$ cat config.mk
export PLATFORM = asap7
export DESIGN_NAME = button_debouncer
export DESIGN_NICKNAME = d
export VERILOG_FILES = /design/src/rtl/button_debouncer.sv
export SDC_FILE = /design/constraint.sdc
export NUM_CORES = 1
export LEC_CHECK = 0
export ABC_AREA = 1
export BUFFER_PORTS_ARGS = -buffer_cell BUFx2_ASAP7_75t_R
export CAP_MARGIN = 20
export CORE_ASPECT_RATIO = 0.5
export CORE_MARGIN = 0.5
export CORE_UTILIZATION = 51
export CORNER = TC
export CTS_CLUSTER_SIZE = 14
export DETAILED_ROUTE_END_ITERATION = 10
export PLACE_DENSITY_LB_ADDON = 0.2
export SLEW_MARGIN = 20
export SYNTH_ARGS = -nofsm -noshare
export SYNTH_HDL_FRONTEND = slang
export SYNTH_SLANG_ARGS = --single-unit
$ cat constraint.sdc
# times in ps, capacitances in fF
create_clock -name clk -period 600 [get_ports clk]
set_input_delay 0 -clock clk [delete_from_list [all_inputs] [get_ports clk]]
set_output_delay 0 -clock clk [all_outputs]
set_load 5 [all_outputs]
$ cat src/rtl/button_debouncer.sv
// Purpose : debounce N_BTN push-buttons and emit one-cycle press/release events.
// Latency : 2-flop sync + STABLE_SAMPLES strobes; event registered one cycle after the completing strobe.
// Backpr. : none; outputs are free-running registers, events are never held or queued.
//
// Ports:
//   clk          system clock (only clock in the block)
//   rst          asynchronous, active-high reset
//   clk_debounce slow square wave, sampled as data; each rising edge is one sample instant
//   btn_raw      asynchronous raw button inputs, active-high
//   btn_level    debounced registered level per button
//   btn_press    one-cycle pulse on a debounced 0->1 transition
//   btn_release  one-cycle pulse on a debounced 1->0 transition
module button_debouncer #(
    parameter int N_BTN          = 5,
    parameter int STABLE_SAMPLES = 4
) (
    input  logic             clk,
    input  logic             rst,
    input  logic             clk_debounce,
    input  logic [N_BTN-1:0] btn_raw,
    output logic [N_BTN-1:0] btn_level,
    output logic [N_BTN-1:0] btn_press,
    output logic [N_BTN-1:0] btn_release
);

    localparam int CW = $clog2(STABLE_SAMPLES + 1);

    // Bit 1 of the state is the debounced level.
    localparam logic [1:0] ST_LOW       = 2'b00;
    localparam logic [1:0] ST_RISE_PEND = 2'b01;
    localparam logic [1:0] ST_HIGH      = 2'b10;
    localparam logic [1:0] ST_FALL_PEND = 2'b11;

    // cnt+1 == STABLE_SAMPLES expressed without widening the counter.
    localparam logic [CW-1:0] CNT_LAST = CW'(STABLE_SAMPLES - 1);
    localparam logic [CW-1:0] CNT_ONE  = CW'(1);

    // Button and strobe paths use the same synchronizer depth so a sample
    // taken on a strobe is the raw value captured alongside that edge.
    logic [N_BTN-1:0] raw_s1_q;
    logic [N_BTN-1:0] raw_s2_q;
    logic             db_s1_q;
    logic             db_s2_q;
    logic             prev_db_q;
    logic             strobe;

    always_ff @(posedge clk or posedge rst) begin
        if (rst) begin
            raw_s1_q  <= '0;
            raw_s2_q  <= '0;
            db_s1_q   <= 1'b0;
            db_s2_q   <= 1'b0;
            prev_db_q <= 1'b0;
        end else begin
            raw_s1_q  <= btn_raw;
            raw_s2_q  <= raw_s1_q;
            db_s1_q   <= clk_debounce;
            db_s2_q   <= db_s1_q;
            prev_db_q <= db_s2_q;
        end
    end

    assign strobe = db_s2_q & ~prev_db_q;

    for (genvar i = 0; i < N_BTN; i++) begin : g_btn
        logic [1:0]    state_q, state_d;
        logic [CW-1:0] cnt_q, cnt_d;
        logic          level_q;
        logic          press_q, press_d;
        logic          rel_q, rel_d;
        logic          sample;

        assign sample = raw_s2_q[i];

        always_comb begin
            state_d = state_q;
            cnt_d   = cnt_q;
            press_d = 1'b0;
            rel_d   = 1'b0;
            if (strobe) begin
                case (state_q)
                    ST_LOW: begin
                        if (sample) begin
                            if (STABLE_SAMPLES == 1) begin
                                state_d = ST_HIGH;
                                press_d = 1'b1;
                            end else begin
                                state_d = ST_RISE_PEND;
                                cnt_d   = CNT_ONE;
                            end
                        end
                    end
                    ST_RISE_PEND: begin
                        if (sample) begin
                            if (cnt_q == CNT_LAST) begin
                                state_d = ST_HIGH;
                                cnt_d   = '0;
                                press_d = 1'b1;
                            end else begin
                                cnt_d = cnt_q + CNT_ONE;
                            end
                        end else begin
                            // Bounce: abandon the pending rise silently.
                            state_d = ST_LOW;
                            cnt_d   = '0;
                        end
                    end
                    ST_HIGH: begin
                        if (!sample) begin
                            if (STABLE_SAMPLES == 1) begin
                                state_d = ST_LOW;
                                rel_d   = 1'b1;
                            end else begin
                                state_d = ST_FALL_PEND;
                                cnt_d   = CNT_ONE;
                            end
                        end
                    end
                    ST_FALL_PEND: begin
                        if (!sample) begin
                            if (cnt_q == CNT_LAST) begin
                                state_d = ST_LOW;
                                cnt_d   = '0;
                                rel_d   = 1'b1;
                            end else begin
                                cnt_d = cnt_q + CNT_ONE;
                            end
                        end else begin
                            state_d = ST_HIGH;
                            cnt_d   = '0;
                        end
                    end
                    default: begin
                        state_d = ST_LOW;
                        cnt_d   = '0;
                    end
                endcase
            end
        end

        always_ff @(posedge clk or posedge rst) begin
            if (rst) begin
                state_q <= ST_LOW;
                cnt_q   <= '0;
                level_q <= 1'b0;
                press_q <= 1'b0;
                rel_q   <= 1'b0;
            end else begin
                state_q <= state_d;
                cnt_q   <= cnt_d;
                // Registered from the next state so the level moves together
                // with the event pulse.
                level_q <= state_d[1];
                press_q <= press_d;
                rel_q   <= rel_d;
            end
        end

        assign btn_level[i]   = level_q;
        assign btn_press[i]   = press_q;
        assign btn_release[i] = rel_q;
    end

endmodule

==> results.py, run 1 <==
metrics = {
    "placement": {
        "gp_congestion": 0.494,
        "dp_hpwl_um": 351,
        "port_buffers": 22,
    },
    "critical_path": {
        "setup.worst_path.end_class": "flop",
        "crit_path_start_kind": "flop",
        "crit_start": "raw_s2_q[2]",
        "required_ps": 642,
        "cp_data_arrival_time_ps": 282,
        "critical_path_class": "reg2reg",
        "path_max_fanout": 5,
        "r2r_start": "raw_s2_q[2]",
    },
    "synth": {
        "yosys_warnings": 1,
        "synth_top_area_share": 0.498,
        "syn_area_per_cell_um2": 0.147,
        "synthCells": 249,
        "synthTopCellsByArea": "DFFASRHQNx1 50%, OAI21x1 7.0%, NOR2x1 6.0%",
        "ys_types": 31,
        "ys_ff_latch": 48,
        "synth_seq_area_share": 0.498,
        "synth_largest_area_cell": "DFFASRHQNx1",
        "syn-cell-area_um2": 36.6,
    },
    "grt": {
        "grt_use_total": 0.0766,
        "grt_max_degree": 49,
        "gr-total-overflow": 0,
        "grt_pass1_wl_um": 863,
        "grt_pass1_vias": 2017,
    },
    "floorplan": {
        "initial_core_util": 0.518,
        "core_um2": 70.6,
        "die_w_um": 13.0,
        "fp-row-count": 22,
        "dieArea_um2": 90.6,
        "ios": 23,
        "die_h_um": 6.99,
    },
    "final_layout": {
        "num_antenna_cells": 0,
        "syn_to_final_growth_pct": 16.2,
        "layout.nets": 337,
        "drive_gt1_frac": 0.277,
        "mostFrequentLayoutCells": "48 x DFFASRHQNx1, 48 x TIEHIx1, 47 x BUFx2, 39 x INVx1, 25 x NOR2x1",
    },
    "detailed_routing": {
        "routedWlPerCell_um": 1.32,
        "vias_per_cell": 5.81,
        "drc_errors": 0,
        "drt-pass1-iter-count": 3,
        "drtIter0Drc": 22,
        "postRouteWirelength_um": 492,
        "postRouteAntennaNets": 0,
        "vias": 2167,
    },
    "cts": {
        "clk_latency_ps": 59,
        "clock_sinks": 48,
        "postCtsHoldBufs": 25,
        "cts_htree_levels": 2,
        "cts_setup_buffers": 0,
        "cts-resized-gates": 0,
        "cts_tree": "done",
        "cts_buffers": 5,
        "cts.clk_slew.worst_paths_ps": 27,
        "cts_root_buf": "BUFx4",
        "cts_max_path_buffers": 2,
    },
    "job": {
        "drv_cap": 0,
    },
    "timing": {
        "fin_skew_ps": 3.98,
        "max_freq_ghz": 4.17,
        "fin_setup_tns_ps": 0,
        "rsz0062_at_grt": "false",
        "final_max_slew_viol_count": 0,
        "worst_pin_slew_ps": 205,
        "relSlewSlack": 0.358,
        "hold_viol": 0,
        "hold-worst-slack_ps": 4.38,
        "finalSetupViolations": 0,
        "period_share": 0.399,
        "finalCriticalPeriod_ps": 240,
    },
    "power_and_ir_drop": {
        "power_density_nw_per_um2": 7730,
        "ir_drop_mv": 2.81,
        "p_leak_uw": 0.0259,
    },
    "status": {
        "outcome": "finished, final reports clean",
    },
    "hold_path": {
        "hp-class": "in2async",
    },
}
[synthesized netlist by cell type (all sizes together)]
master	n
INV	51
DFFASRHQN	48
NOR2	29
OAI21	22
BUF	21
NAND2	15
AOI21	11
AO21	10
AND2	9
AND4	9
NAND3	6
OA21	5
NOR3	4
XOR2	4
AND3	1
AO22	1
OR3	1
TIEHI	1
XNOR2	1
[worst paths after layout]
kind / endpoint / slack [ps] / cells after the start
max: g_btn[2].state_q[0] / 360 / 5
min: raw_s1_q[2] / 4 / 3
max reg2reg: g_btn[2].state_q[0] / 360 / 5
min reg2reg: raw_s2_q[0] / 44 / 1
max in group asynchronous: g_btn[0].cnt_q[2] / 555 / 3
min in group clk: raw_s1_q[4] / 7 / 5
[area by class of cell]
class	count	area, um2
clock buffer	7	0.860
fill	358	28.1
inverter	51	2.60
multi-input combinational	128	14.0
sequential	48	18.2
tap	44	1.28
tie	48	2.10
timing repair buffer	47	3.43
[sequential cells by signal, indices dropped and copies added, names as in the netlist]
register,flops
g_btn.cnt_q,15
g_btn.state_q,9
g_btn.press_q,5
g_btn.level_q,1
raw_s2_q,5
raw_s1_q,5
g_btn.rel_q,5
db_s2_q,1
db_s1_q,1
prev_db_q,1
[routing by layer]
metal / global-route usage / up-vias / routed length [um]
M1: - / 860 / -
M7: 0 / - / 0
M3: 0.147 / 66 / 247
M4: 0.0317 / 19 / 29
M5: 0.0312 / 0 / 16
M6: 0 / 0 / 0
M2: 0.169 / 1222 / 199
[where the power goes]
part | switching [uW] | total [uW] | internal (uW) | leakage (uW)
Clock | 29.1 | 55.4 | 26.3 | 0.00107
Combinational | 81.9 | 136 | 54.0 | 0.0169
Sequential | 33.5 | 137 | 104 | 0.00790
[per-stage QoR]
stage	instance area [um2]	util	power [uW]	setup slack, ps	cells
CTS	42.5	0.602	330	361	373
global placement	39.8	0.564	271	366	341
global route	42.5	0.602	341	353	373
floorplan	38.6	-	267	376	296
detailed placement	39.8	0.564	273	363	341
finish	42.5	0.602	329	360	373
[worst max-delay path, cell delays in order (launching register included)]
cell         delay [ps]
DFFASRHQNx1          87
INVx1                42
OAI21x1              17
OAI21x1              19
NOR2x1               22
XOR2x2               36
[cell families after synthesis]
kind of cell | share of synthesized area
AOI/OAI and AO/OA | 0.147
DFF | 0.498
xor gates and xnor gates | 0.0227
other | 0.00120
buffers and inverters | 0.118
and+or+nand+nor | 0.213
Power figures use the tool's default switching activity.
==> run 2: changes to the inputs <==
clock period = 210 ps   (was 600 ps; I/O delays follow)
==> results.py, run 2 (synthesized netlist as in run 1, its figures left out) <==
metrics = {
    "power_and_ir_drop": {
        "power_density_nw_per_um2": 22700,
        "p_clk_frac": 0.140,
        "p_sw_uw": 440,
        "p_int_uw": 621,
        "p_leak_uw": 0.0319,
        "sequentialPowerShare": 0.332,
        "p_comb_frac": 0.527,
        "ir_drop_mv": 7.64,
        "swShare": 0.415,
    },
    "cts": {
        "clock_sinks": 48,
        "cts_max_path_buffers": 2,
        "cts_htree_levels": 2,
        "cts_root_buf": "BUFx4",
        "cts.clk_slew.worst_paths_ps": 25,
        "cts_tree": "done",
        "cts_buffers": 5,
        "clk_latency_ps": 57,
    },
    "detailed_routing": {
        "routedWlPerCell_um": 1.29,
        "vias": 2371,
        "drc_errors": 0,
        "routed.top_layer": "M5",
        "routed-wl-m4_um": 48,
        "drt-pass1-iter-count": 2,
        "drtIter0Drc": 26,
        "postRouteWirelength_um": 542,
        "route.m3.wl_um": 285,
        "postRouteAntennaNets": 0,
        "wl_m2_um": 198,
        "vias_per_cell": 5.65,
    },
    "critical_path": {
        "regToRegSetupSlack_ps": -7,
        "crit_path_start_kind": "flop",
        "critPathTopFamily": "flip-flops",
        "critical_path_class": "reg2reg",
        "rr_worst_depth": 5,
        "cp_data_arrival_time_ps": 259,
        "path_depth": 5,
        "required_ps": 252,
        "crit_chain": "NAND2x1 > AO21x1 > NOR2x1 > NOR2x2 > XOR2x1",
        "cpPeakStageDelay_ps": 79,
        "crit_slowest_cell": "DFFASRHQNx1",
        "path_max_fanout": 3,
        "r2r_start": "g_btn[4].level_q",
        "rr_endpoint": "g_btn[4].state_q[0]",
        "worst-path-buf-inv": 0,
        "setup.worst_path.end_class": "flop",
    },
    "timing": {
        "worst_pin_slew_ps": 88.0,
        "period_share": 1.03,
        "finalWorstSetupSlack_ps": -7.12,
        "max_freq_ghz": 4.61,
        "hold_viol": 7,
        "hold-worst-slack_ps": -4.03,
        "fin_setup_tns_ps": -20.2,
        "fin_skew_ps": 3.44,
        "final_max_slew_viol_count": 0,
        "finalCriticalPeriod_ps": 217,
        "relSlewSlack": 0.725,
        "rsz0062_at_grt": "true",
        "finalSetupViolations": 4,
    },
    "floorplan": {
        "core_um2": 70.6,
        "die_w_um": 13.0,
        "dieArea_um2": 90.6,
        "ios": 23,
        "initial_core_util": 0.518,
        "fp-row-count": 22,
        "die_h_um": 6.99,
    },
    "final_layout": {
        "top_register": "g_btn.cnt_q",
        "largest_registers": "g_btn.cnt_q x15, g_btn.state_q x9",
        "nFillCells": 381,
        "stdcell_area_um2": 46.8,
        "mostFrequentLayoutCells": "49 x BUFx2, 48 x DFFASRHQNx1, 48 x TIEHIx1, 40 x BUFx3, 37 x INVx1",
        "syn_to_final_growth_pct": 28.1,
        "mostFrequentLayoutCell": "BUFx2",
        "layout.nets": 384,
        "drive_gt1_frac": 0.372,
        "largest_register_ffs": 15,
        "num_antenna_cells": 0,
        "fin_util": 0.663,
    },
    "job": {
        "drv_cap": 0,
    },
    "placement": {
        "port_buffers": 22,
        "dp_worst_setup_slack_ps": -9.36,
        "place_area_um2": 42.9,
        "gp_congestion": 0.507,
        "dp_hpwl_um": 392,
    },
    "grt": {
        "grt_pass1_wl_um": 921,
        "grt_pass1_vias": 2262,
        "gr-total-overflow": 0,
        "grt_max_degree": 49,
        "grt_use_total": 0.0800,
    },
    "status": {
        "outcome": "complete, but fails checks",
        "violations": "hold timing, setup timing",
    },
    "hold_path": {
        "hp-class": "in2async",
    },
}
## run 2: layout make-up
cell class | count | area [um2] | share of cell area
Multi-Input combinational cell | 128 | 14.0 | 0.299
Sequential cell | 48 | 18.2 | 0.389
Timing Repair inverter | 1 | 0.0875 | 0.00187
Tie cell | 48 | 2.10 | 0.0448
Inverter | 51 | 2.62 | 0.0561
Timing Repair Buffer | 93 | 7.73 | 0.165
Tap cell | 44 | 1.28 | 0.0274
Clock buffer | 7 | 0.787 | 0.0168
## run 2: worst max path at each step
stage                startpoint             endpoint
2_1_floorplan       raw_s2_q[0]  g_btn[0].state_q[1]
3_3_place_gp   g_btn[4].level_q     g_btn[4].level_q
3_5_place_dp   g_btn[4].level_q     g_btn[4].level_q
4_1_cts             raw_s2_q[4]     g_btn[4].level_q
5_1_grt        g_btn[4].level_q  g_btn[4].state_q[0]
6_report       g_btn[4].level_q  g_btn[4].state_q[0]
## run 2: worst register-to-register path, stage delays in order (launching register included)
cell and delay (ps):
DFFASRHQNx1 79, NAND2x1 29, AO21x1 29, NOR2x1 22, NOR2x2 20, XOR2x1 23
## run 2: what timing repair did
item,in CTS,in global routing
pin swaps,6,11
hold endpoints to repair,54,0
cloned,0,1
setup endpoints to repair,10,19
setup buffers,2,10
gates resized for setup,1,4
hold buffers,26,0
## run 2: per-stage QoR
stage | std cells | total power [uW]
2_1_floorplan | 296 | 764
3_3_place_gp | 374 | 869
3_5_place_dp | 374 | 879
4_1_cts | 409 | 1040
5_1_grt | 420 | 1100
6_report | 420 | 1060
## run 2: power by group through the flow
stage	Clock (uW)	Sequential, uW	Combinational [uW]
floorplan	0	367	397
global placement	0	359	510
detailed placement	0	361	518
CTS	152	354	530
global route	160	357	584
finish	149	352	560
## run 2: layer usage
layer | track usage | vias up
M2 | 0.180 | 1290
M4 | 0.0308 | 18
M1 | - | 955
M7 | 0 | -
M6 | 0 | 0
M5 | 0.0178 | 0
M3 | 0.164 | 108
==> run 3: changes to the inputs <==
ABC_AREA = not set   (was 1)
==> results.py, run 3 <==
metrics = {
    "detailed_routing": {
        "vias": 2244,
        "drc_errors": 0,
        "routed.top_layer": "M5",
        "drt-pass1-iter-count": 2,
        "drtIter0Drc": 47,
        "route.m3.wl_um": 272,
        "wl_m2_um": 202,
        "postRouteAntennaNets": 0,
        "postRouteWirelength_um": 524,
        "vias_per_cell": 6.15,
        "routed-wl-m4_um": 37,
        "routedWlPerCell_um": 1.44,
    },
    "cts": {
        "cts_root_buf": "BUFx4",
        "cts.clk_slew.worst_paths_ps": 26,
        "clk_latency_ps": 57,
        "cts_htree_levels": 2,
        "cts_max_path_buffers": 2,
        "cts_buffers": 5,
        "cts_tree": "done",
        "clock_sinks": 48,
    },
    "grt": {
        "gr-total-overflow": 0,
        "grt_pass1_wl_um": 889,
        "grt_pass1_vias": 2041,
        "grt_max_degree": 49,
        "grt_use_total": 0.0876,
    },
    "placement": {
        "port_buffers": 22,
        "dp_hpwl_um": 345,
        "gp_congestion": 0.519,
        "dp_worst_setup_slack_ps": -3.65,
        "dp_cells": 326,
    },
    "synth": {
        "synthTopCellsByArea": "DFFASRHQNx1 56%, INVx1 5.7%, OA21x2 4.8%",
        "syn_area_per_cell_um2": 0.152,
        "syn-cell-area_um2": 32.2,
        "synth_top_area_share": 0.565,
        "yosys.cell_count.top_type": "DFFASRHQNx1",
        "ys_ff_latch": 48,
        "yosys_warnings": 1,
        "synth_flop_cell": "DFFASRHQNx1",
        "synth_seq_area_share": 0.565,
        "synth_largest_area_cell": "DFFASRHQNx1",
        "async_flop_share": 1.00,
        "netlist_top_cells_count": "48 x DFFASRHQNx1, 42 x INVx1, 15 x BUFx2, 15 x OA21x2, 14 x OR3x1",
        "ys_types": 24,
        "synthCells": 212,
    },
    "hold_path": {
        "hp-class": "in2reg",
    },
    "timing": {
        "fin_skew_ps": 3.62,
        "period_share": 0.980,
        "worst_pin_slew_ps": 98.3,
        "finalCriticalPeriod_ps": 206,
        "hold_viol": 0,
        "max_freq_ghz": 4.86,
        "finalSetupViolations": 0,
        "final_max_slew_viol_count": 0,
        "relSlewSlack": 0.693,
        "finalWorstSetupSlack_ps": 4.21,
        "hold-worst-slack_ps": 7.38,
    },
    "status": {
        "outcome": "finished, final reports clean",
    },
    "power_and_ir_drop": {
        "ir_drop_mv": 11.2,
        "p_leak_uw": 0.0270,
        "power_uw": 872,
        "power_density_nw_per_um2": 20900,
    },
    "critical_path": {
        "crit_path_start_kind": "flop",
        "cp_data_arrival_time_ps": 247,
        "critical_path_class": "reg2reg",
        "path_max_fanout": 10,
        "setup.worst_path.end_class": "flop",
        "required_ps": 251,
    },
    "final_layout": {
        "drive_gt1_frac": 0.363,
        "seq_area_um2": 18.2,
        "top_register": "g_btn.cnt_q",
        "finalNonFillerCells": 365,
        "largest_registers": "g_btn.cnt_q x15, g_btn.state_q x9",
        "mostFrequentLayoutCells": "51 x BUFx2, 48 x DFFASRHQNx1, 48 x TIEHIx1, 41 x INVx1, 22 x BUFx3",
        "mostFrequentLayoutCell": "BUFx2",
        "largest_register_ffs": 15,
        "syn_to_final_growth_pct": 29.4,
        "nFillCells": 309,
        "multi_input_area_um2": 11.4,
        "layout.nets": 332,
        "num_antenna_cells": 0,
    },
    "floorplan": {
        "ios": 23,
        "die_w_um": 12.2,
        "initial_core_util": 0.534,
        "core_um2": 60.4,
        "fp-row-count": 20,
        "dieArea_um2": 81.0,
        "die_h_um": 6.62,
    },
    "job": {
        "drv_cap": 0,
    },
}
==> run 3: changes by cell type in the layout (fill, tap and decap cells not counted), moves of 8 or more <==
cell     previous run  this run
AND3x1              1        13
OR3x1               1        14
OAI21x1            22         5
AO21x1              9         1
NOR2x1             25        10
AND2x2              8         0
BUFx3              40        22
OA21x2              5        15
==> run 3: critical path: stages (launching register included) <==
cell and delay [ps]:
DFFASRHQNx1 79, BUFx3 31, NAND2x2 30, OA21x2 32
AO21x2 16
==> run 3: area by class of cell <==
type | count | share of cell area
clock buffers | 8 | 0.0199
inverters | 44 | 0.0483
multi-input cells | 103 | 0.274
flip-flops and latches | 48 | 0.437
well taps | 40 | 0.0280
tie cells | 48 | 0.0504
repair buffers | 74 | 0.142
==> run 3: final timing paths <==
check                       startpoint                 to  slack, ps  cells past startpoint
max                          prev_db_q  g_btn[4].cnt_q[0]          4                      4
min reg2reg                raw_s1_q[3]        raw_s2_q[3]         45                      1
min in group asynchronous          rst  g_btn[1].cnt_q[1]         11                      6
min                         btn_raw[4]        raw_s1_q[4]          7                      5
max in group asynchronous          rst  g_btn[4].cnt_q[2]        156                      6
max reg2reg                  prev_db_q  g_btn[4].cnt_q[0]          4                      4
==> run 3: power breakdown <==
group          internal (uW)  switching [uW]
registers                290            49.3
logic                    182             200
clock network           68.5            83.0
total                    540             332
==> run 3: logic make-up after synthesis <==
group | count (synthesis) | synth area share
buf+inv | 61 | 0.105
other cells | 1 | 0.00136
simple gates | 60 | 0.173
flops | 48 | 0.565
xor+xnor | 5 | 0.0249
compound gates | 37 | 0.130
==> run 3: what timing repair did <==
item | 4_1_cts | 5_1_grt
endpoints found under the hold margin | 54 | 2
gates cloned | 1 | 0
gates resized for setup | 0 | 5
endpoints found under the setup margin | 9 | 22
pin swaps | 1 | 1
setup buffers | 1 | 2
hold buffers | 26 | 1
==> run 3: metal layers <==
metal / track usage / vias up
M7: 0 / -
M1: - / 845
M6: 0 / 0
M4: 0.0261 / 18
M2: 0.199 / 1275
M5: 0.0245 / 0
M3: 0.182 / 106
==> run 3: stage by stage <==
| stage | utilization | cell area (um2) | TNS (ps) |
|---|---|---|---|
| finish | 0.690 | 41.7 | 0 |
| global placement | 0.625 | 37.7 | -0.717 |
| floorplan | - | 34.3 | 0 |
| global route | 0.690 | 41.7 | -0.0447 |
| CTS | 0.673 | 40.6 | -0.0790 |
| detailed placement | 0.625 | 37.7 | -16.6 |
